$ cat config.mk
export PLATFORM = ihp-sg13g2
export DESIGN_NAME = stack_controller
export DESIGN_NICKNAME = d
export VERILOG_FILES = /design/src/rtl/stack_pkg.sv /design/src/rtl/stack_controller.sv
export SDC_FILE = /design/constraint.sdc
export NUM_CORES = 1
export LEC_CHECK = 0
export ABC_AREA = 1
export BUFFER_PORTS_ARGS = -buffer_cell sg13g2_buf_2
export CORE_UTILIZATION = 45
export DETAILED_ROUTE_END_ITERATION = 12
export GPL_TIMING_DRIVEN = 0
export HOLD_SLACK_MARGIN = 0.06
export PLACE_DENSITY = 0.86
export SYNTH_ARGS = -nofsm -noshare
export SYNTH_HDL_FRONTEND = slang
export SYNTH_SLANG_ARGS = --single-unit
$ cat constraint.sdc
create_clock -name clk -period 1.4 [get_ports clk]
set_clock_uncertainty 0.1 [all_clocks]
set_input_delay 0.28 -clock clk [delete_from_list [all_inputs] [get_ports clk]]
set_output_delay 0.28 -clock clk [all_outputs]
set_load 0.02 [all_outputs]
$ cat src/rtl/stack_pkg.sv
// Shared definitions for the stack controller: command encodings, FSM states
// and the default stack geometry.
package stack_pkg;

  localparam int STACK_DEPTH    = 64;
  localparam int STACK_PTR_BITS = $clog2(STACK_DEPTH);

  typedef enum logic [1:0] {
    OP_NOP  = 2'b00,
    OP_PUSH = 2'b01,
    OP_POP  = 2'b10,
    OP_POP2 = 2'b11
  } op_e;

  typedef enum logic [1:0] {
    ST_IDLE  = 2'b00,
    ST_WRITE = 2'b01,
    ST_READ  = 2'b10,
    ST_RESP  = 2'b11
  } state_e;

endpackage

$ cat src/rtl/stack_controller.sv
// Stack pointer owner and command sequencer for an external stack memory.
// Optional STACK_ERR_EN adds sticky err_overflow / err_underflow outputs.
module stack_controller
  import stack_pkg::*;
#(
  parameter int REG_BITS = 32,
  parameter int DEPTH    = STACK_DEPTH,
  parameter int PTR_BITS = $clog2(DEPTH)
) (
  input  logic                clk,
  input  logic                reset_n,
  input  logic                cmd_valid,
  output logic                cmd_ready,
  input  logic [1:0]          cmd_op,
  input  logic [REG_BITS-1:0] cmd_data,
  output logic                rsp_valid,
  input  logic                rsp_ready,
  output logic [REG_BITS-1:0] rsp_data1,
  output logic [REG_BITS-1:0] rsp_data2,
  output logic                mem_we,
  output logic [PTR_BITS-1:0] mem_addr,
  output logic [REG_BITS-1:0] mem_wdata,
  input  logic [REG_BITS-1:0] mem_rdata1,
  input  logic [REG_BITS-1:0] mem_rdata2,
  output logic [PTR_BITS:0]   sp,
  output logic                empty,
`ifdef STACK_ERR_EN
  output logic                err_overflow,
  output logic                err_underflow,
`endif
  output logic                full
);

  state_e                r_state;
  state_e                w_nextState;
  logic                  r_started;
  logic [PTR_BITS:0]     r_sp;
  logic                  r_isPop2;
  logic [REG_BITS-1:0]   r_wdata;
  logic [REG_BITS-1:0]   r_rspData1;
  logic [REG_BITS-1:0]   r_rspData2;

  op_e                   w_op;
  logic                  w_cmdReady;
  logic                  w_accept;
  logic                  w_full;
  logic                  w_empty;
  logic                  w_pushOk;
  logic                  w_popOk;
  logic                  w_pop2Ok;
  logic                  w_readStart;
  logic [PTR_BITS-1:0]   w_topAddr;

  assign w_op        = op_e'(cmd_op);
  assign w_cmdReady  = r_started && (r_state == ST_IDLE);
  assign w_accept    = cmd_valid && w_cmdReady;
  assign w_full      = (r_sp == (PTR_BITS+1)'(DEPTH));
  assign w_empty     = (r_sp == '0);
  assign w_pushOk    = w_accept && (w_op == OP_PUSH) && !w_full;
  assign w_popOk     = w_accept && (w_op == OP_POP)  && !w_empty;
  assign w_pop2Ok    = w_accept && (w_op == OP_POP2) && (r_sp > (PTR_BITS+1)'(1));
  assign w_readStart = w_popOk || w_pop2Ok;
  assign w_topAddr   = PTR_BITS'(r_sp - (PTR_BITS+1)'(1));

  always_ff @(posedge clk or negedge reset_n) begin
    if (!reset_n) begin
      r_state <= ST_IDLE;
    end else begin
      r_state <= w_nextState;
    end
  end

  always_comb begin
    w_nextState = r_state;
    unique case (r_state)
      ST_IDLE: begin
        if (w_pushOk) begin
          w_nextState = ST_WRITE;
        end else if (w_readStart) begin
          w_nextState = ST_READ;
        end
      end
      ST_WRITE: w_nextState = ST_IDLE;
      ST_READ:  w_nextState = ST_RESP;
      ST_RESP: begin
        if (rsp_ready) begin
          w_nextState = ST_IDLE;
        end
      end
    endcase
  end

  // Pointer moves only when a memory access completes, so sp always reflects committed entries.
  always_ff @(posedge clk or negedge reset_n) begin
    if (!reset_n) begin
      r_started  <= 1'b0;
      r_sp       <= '0;
      r_isPop2   <= 1'b0;
      r_wdata    <= '0;
      r_rspData1 <= '0;
      r_rspData2 <= '0;
    end else begin
      r_started <= 1'b1;
      if (w_pushOk) begin
        r_wdata <= cmd_data;
      end
      if (w_readStart) begin
        r_isPop2 <= w_pop2Ok;
      end
      if (r_state == ST_WRITE) begin
        r_sp <= r_sp + (PTR_BITS+1)'(1);
      end
      if (r_state == ST_READ) begin
        r_rspData1 <= mem_rdata1;
        r_rspData2 <= r_isPop2 ? mem_rdata2 : '0;
        r_sp       <= r_sp - (r_isPop2 ? (PTR_BITS+1)'(2) : (PTR_BITS+1)'(1));
      end
    end
  end

`ifdef STACK_ERR_EN
  logic r_errOverflow;
  logic r_errUnderflow;

  always_ff @(posedge clk or negedge reset_n) begin
    if (!reset_n) begin
      r_errOverflow  <= 1'b0;
      r_errUnderflow <= 1'b0;
    end else begin
      if (w_accept && (w_op == OP_PUSH) && w_full) begin
        r_errOverflow <= 1'b1;
      end
      if (w_accept && (((w_op == OP_POP) && w_empty) ||
                       ((w_op == OP_POP2) && (r_sp < (PTR_BITS+1)'(2))))) begin
        r_errUnderflow <= 1'b1;
      end
    end
  end

  assign err_overflow  = r_errOverflow;
  assign err_underflow = r_errUnderflow;
`endif

  // The read address is presented in the accept cycle so the registered memory returns data during READ.
  always_comb begin
    cmd_ready = w_cmdReady;
    rsp_valid = 1'b0;
    mem_we    = 1'b0;
    mem_addr  = r_sp[PTR_BITS-1:0];
    mem_wdata = r_wdata;
    unique case (r_state)
      ST_IDLE: begin
        if (w_readStart) begin
          mem_addr = w_topAddr;
        end
      end
      ST_WRITE: mem_we = 1'b1;
      ST_READ:  mem_addr = w_topAddr;
      ST_RESP:  rsp_valid = 1'b1;
    endcase
  end

  assign rsp_data1 = r_rspData1;
  assign rsp_data2 = r_rspData2;
  assign sp        = r_sp;
  assign empty     = w_empty;
  assign full      = w_full;

endmodule

Word-level counts from Yosys, hierarchy flattened
Index checks and enable logic that the tools add are counted.
Word-level totals
  register bits: 107
  word-level logic and storage cells: 47
  input port bits: 102
  output and inout bits: 114
Cells by class
  reductions and logical operators: 15
  magnitude comparators: 1
  equal/unequal tests: 9
  $add $sub $neg: 3
  multiplexer cells: 12
Operators by type and width (number)
  32-bit 2-to-1 mux: 1
  7-bit 2-to-1 mux: 2
  6-bit case mux with 2 select lines: 1
  2-bit equality test, second input constant: 4
  1-bit logical AND: 8
  2-bit 2-to-1 mux: 4
  2-bit case mux with 4 select lines: 1
  7-bit by 1-bit adder with 7-bit output, second input constant: 1
  7-bit equality test, second input constant: 1
  7-bit by 1-bit > comparator with 1-bit output, second input constant: 1
  7-bit zero test: 1
  7-bit by 2-bit subtractor with 7-bit output: 1
  6-bit 2-to-1 mux: 1
  6-bit by 1-bit subtractor with 6-bit output, second input constant: 1
  2-bit by 1-bit equality test with 1-bit output, second input constant: 2
  3-bit != test, second input constant: 1
  1-bit zero test: 2
  2-bit zero test: 1
  1-bit 2-to-1 mux: 2
  2-bit != test, second input constant: 1
  2-bit AND reduction: 1
  2-bit nonzero test: 1
  1-bit logical OR: 1

Longest topological paths before layout
Gate-level depths: netlist of run 1.
  depth after elaboration: 9
  depth in mapped cells: 12
  mapped depth without buffers: 11

Least setup slack after synthesis of run 1
OpenSTA, ideal clock, no wires.
  path type: reg2out
  start point: register r_sp[5], in the netlist sp[5]
  end point: output mem_addr[3]
  path buffers: 0
  data arrival time: 1.022 ns
  cell stages (with the launch flop): 9
  data required time: 1.020 ns
  setup slack: -0.002 ns
  cell sequence: dfrbpq_1 -> inv_1 -> nand2_1 -> nor4_1 -> o21ai_1 -> nand2_1 -> nand2_2 -> nand2_1 -> xnor2_1
Between the ends
  word-level cells in the longest chain between the ends: 6
  elaborated cells between the ends (all ways): 8
  those cells by class: order compare: 1; mux: 2; reduce/logical: 5
Ends and longest elaborated chain
  start, declared: RTL line stack_controller.sv:37  | logic [PTR_BITS:0] r_sp;
  start signal, assigned: RTL line stack_controller.sv:111  | r_sp <= r_sp + (PTR_BITS+1)'(1);
  start signal, assigned: RTL line stack_controller.sv:116  | r_sp <= r_sp - (r_isPop2 ? (PTR_BITS+1)'(2) : (PTR_BITS+1)'(1));
  branches (longest 3 deep; another with 7-bit by 1-bit > comparator with 1-bit output)
  1-bit logical OR (*): RTL line stack_controller.sv:62  | assign w_readStart = w_popOk || w_pop2Ok;
  6-bit 2-to-1 mux (*): RTL line stack_controller.sv:153  | if (w_readStart) begin
  6-bit case mux with 2 select lines (*): RTL line stack_controller.sv:151  | unique case (r_state)
  end, declared: RTL line stack_controller.sv:21  | output logic [PTR_BITS-1:0] mem_addr,
Every way passes the cells marked *.

Worst setup path in the final report of run 1
  start point: register r_state[0]
  end point: output mem_addr[5]
Between the ends
  word-level cells in the longest chain between the ends: 8
  elaborated cells between the ends (all ways): 11
  those cells by class: eq/ne: 1; mux: 2; reduce/logical: 8
Ends and longest elaborated chain
  start, declared: RTL line stack_controller.sv:34  | state_e r_state;
  start signal, assigned: RTL line stack_controller.sv:69  | r_state <= w_nextState;
  2-bit zero test: RTL line stack_controller.sv:55, stack_controller.sv:151
  1-bit logical AND: RTL line stack_controller.sv:55  | assign w_cmdReady = r_started && (r_state == ST_IDLE);
  1-bit logical AND: RTL line stack_controller.sv:56  | assign w_accept = cmd_valid && w_cmdReady;
  1-bit logical AND, on equally long branches (2 in a row): RTL line stack_controller.sv:60, stack_controller.sv:61
  1-bit logical OR: RTL line stack_controller.sv:62
  6-bit 2-to-1 mux: RTL line stack_controller.sv:153
  6-bit case mux with 2 select lines (*): RTL line stack_controller.sv:151
Every way passes the cells marked *; elsewhere a longest branch is shown, timed or not.

==> flow_metrics.env, run 1 <==
export IMPL_worst_path_max_delay_cell="dfrbpq_2"
export IMPL_io_buffers=215
export IMPL_routed_wl_microns=24100
export IMPL_place_area_sq_um=10400
export IMPL_pin_count=216
export IMPL_cp_data_required_time_ns=1.02
export IMPL_drv_fanout=1
export IMPL_hpwl_microns=15900
export IMPL_syn_avg_cell_area_sq_um=21.3
export IMPL_setup_worst_path_end_class="output port"
export IMPL_cp_top_family="simple AND/OR/NAND/NOR gates"
export IMPL_synth_nets=487
export IMPL_drive_gt1_share_pct=39.0
export IMPL_antenna_found_initial=0
export IMPL_p_leak_nw=434
export IMPL_avgViaCountPerCell=5.62
export IMPL_final_cells=785
export IMPL_die_x_microns=170
export IMPL_hp_class="input pin to register"
export IMPL_synthCells=385
export IMPL_p_comb_share_pct=37.5
export IMPL_rsz0062_at_grt="true"
export IMPL_cts_sinks=107
export IMPL_ys_seq_area_share_pct=63.8
export IMPL_gp_congestion=0.545
export IMPL_worstRegToRegCells=11
export IMPL_die_height_microns=170
export IMPL_fin_nets=884
export IMPL_seq_area_sq_um=5260
export IMPL_p_switching_w=0.00399
export IMPL_drcViolationCount=0
export IMPL_setup_ws_ns=-0.342
export IMPL_stdcell_area_sq_um=13100
export IMPL_crit_fanout=4
export IMPL_maxCapViolations=0
export IMPL_area_growth_syn_to_layout_pct=59.2
export IMPL_insertion_delay_ns=0.33
export IMPL_fmax_mhz=574
export IMPL_netlist_area_sq_um=8210
export IMPL_multi_input_area_sq_um=2590
export IMPL_drt_pass1_iterations=4
export IMPL_critPathLaunchType="register"
export IMPL_min_to="r_isPop2"
export IMPL_worst_slew_pin_slew_ns=0.249
export IMPL_critical_path_cell_chain="inv_4 > and3_2 > nand2_2 > nor2b_2 > nand2_2 > nand2_2 > nand3_1 > xnor2_1 > buf_2"
export IMPL_antenna_left=0
export IMPL_holdWs_ns=0.123
export IMPL_dp_slack_ns=-0.427
export IMPL_synth_cell_type_count=27
export IMPL_drv_slew=0
export IMPL_design_die_area_sq_um=28900
export IMPL_taps=0
export IMPL_ys_ff_latch=107
export IMPL_hold_violations=0
export IMPL_root_buffer="buf_4"
export IMPL_mostFrequentLayoutCell="buf_2"
export IMPL_core_area_sq_um=17800
export IMPL_antenna_cells=0
export IMPL_finalCritPeriodShare_pct=124
export IMPL_ys_warn_count=1
export IMPL_slew_headroom_pct=90.1
export IMPL_power_share_sequential_pct=50.2
export IMPL_hold_start="cmd_valid"
export IMPL_cts_buffer_depth=2
export IMPL_critPathMostFrequentCell="nand2_2"
export IMPL_h_tree_depth=4
export IMPL_grt_max_degree=17
export IMPL_criticalPathCategory="register to output port"
export IMPL_setup_tns_ns=-2.34
export IMPL_fillers=687
export IMPL_internal_power_w=0.00932
export IMPL_cp_arrival_ns=1.36
export IMPL_status="finished, violations left"
export IMPL_overflow=0
export IMPL_r2r_start="sp[1]"
export IMPL_synth_top_area_share_pct=63.8
export IMPL_grt_pass1_vias=4410
export IMPL_vdd_drop_max_mv=8.56
export IMPL_grt_util_all_layers_pct=11.0
export IMPL_vias=4414
export IMPL_post_place_cells=634
export IMPL_critPathMaxStageDelay_ns=0.19
export IMPL_pwr_share_clk_pct=12.3
export IMPL_reg2reg_slack_ns=-0.05
export IMPL_grt_pass1_wl_microns=34900
export IMPL_p_per_area_nw_per_um2=1020
export IMPL_fp_row_count=35
export IMPL_sw_frac_of_total_pct=30.0
export IMPL_setup_viol=27
export IMPL_synth_area_leaders="dfrbpq_1, mux2_1, nand2_1"
export IMPL_numCtsBuffers=17
export IMPL_hold_path_depth=5
export IMPL_violations="fanout limit, setup timing"
export IMPL_clkTransAtPathRegs_ns=0.04
export IMPL_floorplan_initialDensity_pct=46.2
export IMPL_cts_tree="built"
export IMPL_period_needed_ns=1.74
export IMPL_critical_path_buf_inv_count=2
export IMPL_rr_endpoint="mem_wdata[14]"
export IMPL_post_drt_wl_per_cell_microns=30.7
export IMPL_drtIter0Drc=256
export IMPL_crit_path_start="r_state[0]"
export IMPL_synth_top_area_cell="dfrbpq_1"
export IMPL_final_cell_mix="buf_2, dfrbpq_1, dlygate4sd3_1, mux2_1, buf_1"
==> cell type report <==
type	instances	share of cell area, %
plain buffers	12	1.12
clock inverters	5	0.208
multi-input cells	214	19.8
inverters	48	2.26
flip-flops and latches	107	40.2
clock buffers	17	3.00
repair buffers	381	33.3
tie cells	1	0.0555
==> stage by stage <==
stage | power, W | utilization, %
global placement | 0.0107 | 57.2
CTS | 0.0129 | 71.7
global route | 0.0139 | 73.5
floorplan | 0.00907 | -
detailed placement | 0.0109 | 58.6
finish | 0.0133 | 73.5
==> per-layer routing <==
| layer | vias up | wire [microns] | GRT usage (%) |
|---|---|---|---|
| Metal1 | 2137 | - | - |
| Metal5 | - | 0 | 0 |
| Metal2 | 2092 | 13900 | 30.5 |
| Metal4 | 0 | 1400 | 1.17 |
| Metal3 | 185 | 8860 | 14.5 |
==> worst max-delay path by stage <==
stage                    endpoint  depth (start not counted)
floorplan             mem_addr[3]                          8
global placement    rsp_data1[14]                          1
detailed placement  rsp_data1[22]                          9
CTS                   mem_addr[5]                          9
global route          mem_addr[5]                          9
finish                mem_addr[5]                          9
==> sequential cells by signal, summed over array words and instances (netlist names) <==
signal,count
mem_wdata,32
r_isPop2,1
r_started,1
r_state,2
rsp_data1,32
rsp_data2,32
sp,7
==> worst register-to-register path, stage by stage, from the launching register on <==
cell      delay [ns]
dfrbpq_2        0.20
buf_2           0.08
nor3_2          0.11
nand2_1         0.09
inv_2           0.05
nand4_1         0.12
buf_2           0.12
nand2_2         0.06
buf_8           0.09
buf_8           0.08
buf_16          0.07
mux2_1          0.17
==> synth_stat cells <==
| cell | number |
|---|---|
| xnor2_1 | 12 |
| nor3_1 | 1 |
| o21ai_1 | 38 |
| inv_2 | 2 |
| nand2b_1 | 1 |
| and3_2 | 1 |
| nand3_1 | 11 |
| nand2_2 | 7 |
| nor4_1 | 1 |
| buf_8 | 3 |
| nand2_1 | 54 |
| nor2_1 | 9 |
| buf_4 | 1 |
| nand4_1 | 1 |
| dfrbpq_1 | 107 |
| nor2_2 | 2 |
| a21oi_2 | 1 |
| nor2b_2 | 1 |
| buf_2 | 2 |
| nor2b_1 | 3 |
| a21oi_1 | 3 |
| mux2_1 | 64 |
| nand3b_1 | 1 |
| tiehi | 1 |
| buf_1 | 9 |
| inv_1 | 46 |
| nor3_2 | 3 |
==> power groups by stage <==
| stage | sequential, W | clock (W) | combinational (W) |
|---|---|---|---|
| final | 0.00668 | 0.00164 | 0.00499 |
| after global routing | 0.00676 | 0.00178 | 0.00536 |
| after CTS | 0.00663 | 0.00164 | 0.00467 |
| after detailed placement | 0.00666 | 0 | 0.00428 |
| after global placement | 0.00661 | 0 | 0.00412 |
| after floorplan | 0.00733 | 0 | 0.00175 |
==> timing repair <==
action,CTS,global route
hold buffers,97,1
gates resized for setup,49,33
setup endpoints to repair,95,88
pin swaps,7,13
setup buffers,25,15
hold endpoints to repair,97,2
==> logic make-up (layout without fill, tap and decap cells) <==
group / after synthesis / in the layout / synth area share (%)
flops: 107 / 107 / 63.8
simple gates: 96 / 96 / 9.85
mux: 64 / 64 / 14.1
buf+inv: 63 / 463 / 5.28
compound gates: 42 / 42 / 4.71
xor+xnor: 12 / 12 / 2.12
other cells: 1 / 1 / 0.0884
Note: power is estimated with default switching activity, not from simulation.
==> inputs of run 2 (changes only) <==
--- a/config.mk
+++ b/config.mk
@@ -7,11 +7,12 @@
 export LEC_CHECK = 0
 export ABC_AREA = 1
 export BUFFER_PORTS_ARGS = -buffer_cell sg13g2_buf_2
-export CORE_UTILIZATION = 45
+export CORE_UTILIZATION = 44
 export DETAILED_ROUTE_END_ITERATION = 12
 export GPL_TIMING_DRIVEN = 0
 export HOLD_SLACK_MARGIN = 0.06
-export PLACE_DENSITY = 0.86
+export PLACE_DENSITY = 0.87
 export SYNTH_ARGS = -nofsm -noshare
 export SYNTH_HDL_FRONTEND = slang
 export SYNTH_SLANG_ARGS = --single-unit
+export TNS_END_PERCENT = 5
==> constraint.sdc (replaced) <==
create_clock -name clk -period 1.5 [get_ports clk]
set_clock_uncertainty 0.1 [all_clocks]
set_input_delay 0.3 -clock clk [delete_from_list [all_inputs] [get_ports clk]]
set_output_delay 0.3 -clock clk [all_outputs]
set_load 0.02 [all_outputs]
==> flow_metrics.env, run 2 (synthesis results as in run 1) <==
export IMPL_pin_count=216
export IMPL_antenna_found_initial=0
export IMPL_overflow=0
export IMPL_hpwl_microns=16100
export IMPL_gp_congestion=0.559
export IMPL_reg2reg_slack_ns=-0.22
export IMPL_dp_slack_ns=-0.319
export IMPL_critical_path_cell_chain="inv_4 > nand2_2 > nor4_2 > o21ai_1 > nand2_2 > nand2_2 > buf_1 > xnor2_1 > buf_2"
export IMPL_grt_max_degree=17
export IMPL_grt_util_all_layers_pct=10.7
export IMPL_design_die_area_sq_um=29500
export IMPL_drcViolationCount=0
export IMPL_vdd_drop_max_mv=9.16
export IMPL_floorplan_initialDensity_pct=45.5
export IMPL_min_to="rsp_data1[13]"
export IMPL_grt_pass1_vias=4445
export IMPL_worstRegToRegCells=14
export IMPL_cts_buffer_depth=2
export IMPL_io_buffers=215
export IMPL_post_route_util_pct=71.4
export IMPL_post_drt_wl_per_cell_microns=31.8
export IMPL_antenna_left=0
export IMPL_setup_ws_ns=-0.284
export IMPL_status="finished, violations left"
export IMPL_critPathMaxStageDelay_ns=0.21
export IMPL_h_tree_depth=4
export IMPL_final_cell_mix="buf_2, dfrbpq_1, dlygate4sd3_1, mux2_1, buf_1"
export IMPL_avgViaCountPerCell=5.80
export IMPL_cp_top_family="simple AND/OR/NAND/NOR gates"
export IMPL_r2r_start="r_state[1]"
export IMPL_maxCapViolations=0
export IMPL_drt_pass1_iterations=5
export IMPL_insertion_delay_ns=0.34
export IMPL_root_buffer="buf_4"
export IMPL_worst_slew_pin_slew_ns=0.291
export IMPL_hold_violations=0
export IMPL_violations="fanout limit, setup timing"
export IMPL_fin_nets=880
export IMPL_clkTransAtPathRegs_ns=0.04
export IMPL_mostFrequentLayoutCell="buf_2"
export IMPL_area_growth_syn_to_layout_pct=56.8
export IMPL_routed_wl_microns=24800
export IMPL_worst_path_max_delay_cell="dfrbpq_2"
export IMPL_critical_path_buf_inv_count=3
export IMPL_numCtsBuffers=17
export IMPL_setup_viol=41
export IMPL_taps=0
export IMPL_finalCritPeriodShare_pct=119
export IMPL_slew_headroom_pct=88.4
export IMPL_critPathMostFrequentCell="nand2_2"
export IMPL_finalPower_w=0.0123
export IMPL_post_place_cells=634
export IMPL_drv_slew=0
export IMPL_vias=4526
export IMPL_die_x_microns=172
export IMPL_holdWs_ns=0.0863
export IMPL_p_per_area_nw_per_um2=955
export IMPL_drv_fanout=1
export IMPL_rsz0062_at_grt="true"
export IMPL_fmax_mhz=560
export IMPL_cts_sinks=107
export IMPL_core_area_sq_um=18000
export IMPL_setup_worst_path_end_class="output port"
export IMPL_criticalPathCategory="register to output port"
export IMPL_hold_start="mem_rdata1[13]"
export IMPL_cp_arrival_ns=1.38
export IMPL_cp_data_required_time_ns=1.10
export IMPL_fp_row_count=35
export IMPL_die_height_microns=172
export IMPL_rr_endpoint="mem_wdata[23]"
export IMPL_antenna_cells=0
export IMPL_hold_path_depth=2
export IMPL_drtIter0Drc=461
export IMPL_hp_class="input pin to register"
export IMPL_period_needed_ns=1.78
export IMPL_crit_fanout=5
export IMPL_final_cells=781
export IMPL_p_leak_nw=458
export IMPL_cts_tree="built"
export IMPL_grt_pass1_wl_microns=35100
export IMPL_drive_gt1_share_pct=37.1
export IMPL_critPathLaunchType="register"
[run 2: changes by cell type in the layout (fill, tap and decap cells not counted), sizes merged]
cell | previous run | this run
buf | 312 | 311
dlygate4sd3 | 98 | 95
[run 2: timing repair]
item | in CTS | in global routing
pin swaps | 5 | 11
setup endpoints to repair | 59 | 67
hold endpoints to repair | 85 | 10
cloned | 0 | 0
setup buffers | 17 | 14
hold buffers | 85 | 10
gates resized for setup | 34 | 24
[run 2: layout make-up]
| cell class | instances | area [sq um] |
|---|---|---|
| sequential | 107 | 5260 |
| fill | 721 | 5160 |
| timing repair buffer | 375 | 4170 |
| multi-input combinational | 214 | 2570 |
| clock buffer | 17 | 392 |
| inverter | 48 | 298 |
| buffer | 14 | 163 |
| clock inverter | 5 | 27.2 |
| tie | 1 | 7.26 |
[run 2: per-layer routing]
metal	vias to the layer above	global-route usage, %	share of wire (%)	wire, microns
Metal1	2129	-	-	-
Metal2	2158	29.7	57	14200
Metal3	237	14.4	37	9210
Metal4	2	0.631	5.8	1450
Metal5	-	0	0.032	8
[run 2: stage by stage]
step	instance area, sq um	TNS (ns)
6_report	12900	-7.53
5_1_grt	12900	-10.45
3_5_place_dp	10400	-10.22
4_1_cts	12500	-3.64
3_3_place_gp	10200	-41.63
2_1_floorplan	8210	0
[run 2: where the power goes]
group	total, W	switching (W)	internal, W
clock network	0.00150	0.000682	0.000815
registers	0.00625	0.000553	0.00570
logic	0.00455	0.00248	0.00206
total	0.0123	0.00372	0.00858
[run 2: how the worst max path moves through the flow]
stage	start	slack (ns)	endpoint	depth (start not counted)
detailed placement	r_state[0]	-0.32	rsp_data1[23]	9
global route	sp[5]	-0.39	mem_addr[5]	9
finish	sp[5]	-0.28	mem_addr[0]	9
CTS	r_state[1]	-0.27	mem_addr[5]	9
floorplan	sp[5]	0.08	mem_addr[3]	8
global placement	reset_n	-0.42	rsp_data1[19]	1
==> inputs of run 3 (changes only) <==
--- a/config.mk
+++ b/config.mk
@@ -7,11 +7,13 @@
 export LEC_CHECK = 0
 export ABC_AREA = 1
 export BUFFER_PORTS_ARGS = -buffer_cell sg13g2_buf_2
+export CORE_MARGIN = 20
 export CORE_UTILIZATION = 44
+export CTS_CLUSTER_DIAMETER = 80
 export DETAILED_ROUTE_END_ITERATION = 12
 export GPL_TIMING_DRIVEN = 0
 export HOLD_SLACK_MARGIN = 0.06
-export PLACE_DENSITY = 0.87
+export PLACE_DENSITY = 0.78
 export SYNTH_ARGS = -nofsm -noshare
 export SYNTH_HDL_FRONTEND = slang
 export SYNTH_SLANG_ARGS = --single-unit
==> flow_metrics.env, run 3 (synthesis results as in run 1) <==
export IMPL_routed_wl_metal3_microns=9070
export IMPL_drt_pass1_iterations=4
export IMPL_drt_metal2_wl_microns=14100
export IMPL_die_height_microns=177
export IMPL_core_area_sq_um=18000
export IMPL_antenna_found_initial=0
export IMPL_design_die_area_sq_um=31200
export IMPL_p_leak_nw=461
export IMPL_period_needed_ns=1.80
export IMPL_worst_slew_pin_slew_ns=0.260
export IMPL_rsz0062_at_grt="true"
export IMPL_numCtsBuffers=17
export IMPL_clkTransAtPathRegs_ns=0.04
export IMPL_p_per_area_nw_per_um2=948
export IMPL_fin_nets=873
export IMPL_rr_endpoint="r_isPop2"
export IMPL_finalCritPeriodShare_pct=120
export IMPL_setup_worst_path_end_class="output port"
export IMPL_critPathLaunchType="register"
export IMPL_setup_viol=8
export IMPL_die_x_microns=177
export IMPL_avgViaCountPerCell=5.49
export IMPL_post_drt_wl_per_cell_microns=31.1
export IMPL_cts_buffer_depth=2
export IMPL_dr_wl_metal4_microns=851
export IMPL_cts_tree="built"
export IMPL_grt_max_degree=17
export IMPL_cts_sinks=107
export IMPL_stdcell_area_sq_um=12800
export IMPL_hp_class="input pin to register"
export IMPL_worstRegToRegCells=19
export IMPL_hold_violations=0
export IMPL_criticalPathCategory="register to output port"
export IMPL_taps=0
export IMPL_drv_fanout=1
export IMPL_maxCapViolations=0
export IMPL_cp_data_required_time_ns=1.10
export IMPL_grt_pass1_vias=4355
export IMPL_r2r_start="r_state[0]"
export IMPL_violations="fanout limit, setup timing"
export IMPL_drtIter0Drc=246
export IMPL_drcViolationCount=0
export IMPL_cp_arrival_ns=1.40
export IMPL_setup_ws_ns=-0.297
export IMPL_post_place_cells=633
export IMPL_routed_wl_microns=24000
export IMPL_antenna_left=0
export IMPL_vdd_drop_max_mv=12.3
export IMPL_hpwl_microns=16400
export IMPL_fp_row_count=35
export IMPL_drv_slew=0
export IMPL_root_buffer="buf_4"
export IMPL_status="finished, violations left"
export IMPL_grt_pass1_wl_microns=34100
export IMPL_slew_headroom_pct=89.6
export IMPL_drive_gt1_share_pct=37.5
export IMPL_overflow=0
export IMPL_antenna_cells=0
export IMPL_place_area_sq_um=10400
export IMPL_io_buffers=215
export IMPL_pin_count=216
export IMPL_gp_congestion=0.583
export IMPL_fmax_mhz=556
export IMPL_final_cell_mix="buf_2, dfrbpq_1, dlygate4sd3_1, mux2_1, buf_1"
export IMPL_finalPower_w=0.0122
export IMPL_reg2reg_slack_ns=-0.23
export IMPL_h_tree_depth=4
export IMPL_floorplan_initialDensity_pct=45.5
export IMPL_mostFrequentLayoutCell="buf_2"
export IMPL_insertion_delay_ns=0.33
export IMPL_post_route_util_pct=71.1
export IMPL_area_growth_syn_to_layout_pct=56.2
export IMPL_vias=4248
export IMPL_crit_fanout=4
export IMPL_final_cells=774
export IMPL_crit_path_start="r_state[0]"
export IMPL_grt_util_all_layers_pct=9.95
export IMPL_crit_end="mem_addr[3]"
run 3: timing repair:
item | in CTS | in global routing
setup buffers | 22 | 6
pin swaps | 7 | 10
resized for setup | 32 | 24
endpoints found under the hold margin | 89 | 6
endpoints found under the setup margin | 67 | 67
hold buffers | 89 | 6
run 3: how the worst min path moves through the flow:
stage	startpoint	endpoint	slack [ns]	depth (start not counted)
floorplan	r_isPop2	r_isPop2	0.21	2
global placement	rsp_data2[2]	rsp_data2[2]	0.18	2
detailed placement	rsp_data2[15]	rsp_data2[15]	0.18	2
CTS	mem_rdata1[0]	rsp_data1[0]	0.06	2
global route	mem_rdata1[8]	rsp_data1[8]	0.06	2
finish	cmd_data[13]	mem_wdata[13]	0.08	2
run 3: power breakdown:
group          internal [W]  switching, W
Sequential          0.00570      0.000555
Combinational       0.00206       0.00236
Clock              0.000815      0.000688
Total               0.00857       0.00360
run 3: final cells by class:
| cell class | count | area, sq um |
|---|---|---|
| clock inverter | 5 | 27.2 |
| sequential | 107 | 5250 |
| multi-input combinational | 214 | 2560 |
| inverter | 48 | 290 |
| clock buffer | 17 | 392 |
| fill | 739 | 5210 |
| timing repair buffer | 368 | 4130 |
| tie | 1 | 7.26 |
| buffer | 14 | 163 |
run 3: critical path, stage by stage, from the launching register on:
cell and delay, ns:
dfrbpq_2 0.20, inv_4 0.03, and3_2 0.15, nand2_2 0.07, nor2b_2 0.07, buf_1 0.09
nand2_2 0.06, nand2_2 0.06, nand2_2 0.06, buf_4 0.09, xnor2_1 0.08, buf_2 0.10
run 3: metal layers:
layer   global-route usage, %  vias to the layer above  part of all wire (%)
Metal5                      0                        -                     0
Metal1                      -                     2114                     -
Metal3                   13.2                      121                    38
Metal4                  0.381                        0                   3.5
Metal2                   28.2                     2013                    59
run 3: metrics by stage:
step	setup TNS (ns)	hold WS, ns	worst slack, ns
global placement	-41.84	0.179	-0.425
finish	-1.96	0.0759	-0.297
CTS	-1.50	0.0602	-0.237
detailed placement	-8.39	0.182	-0.287
floorplan	0	0.207	0.0779
global route	-3.40	0.0572	-0.425
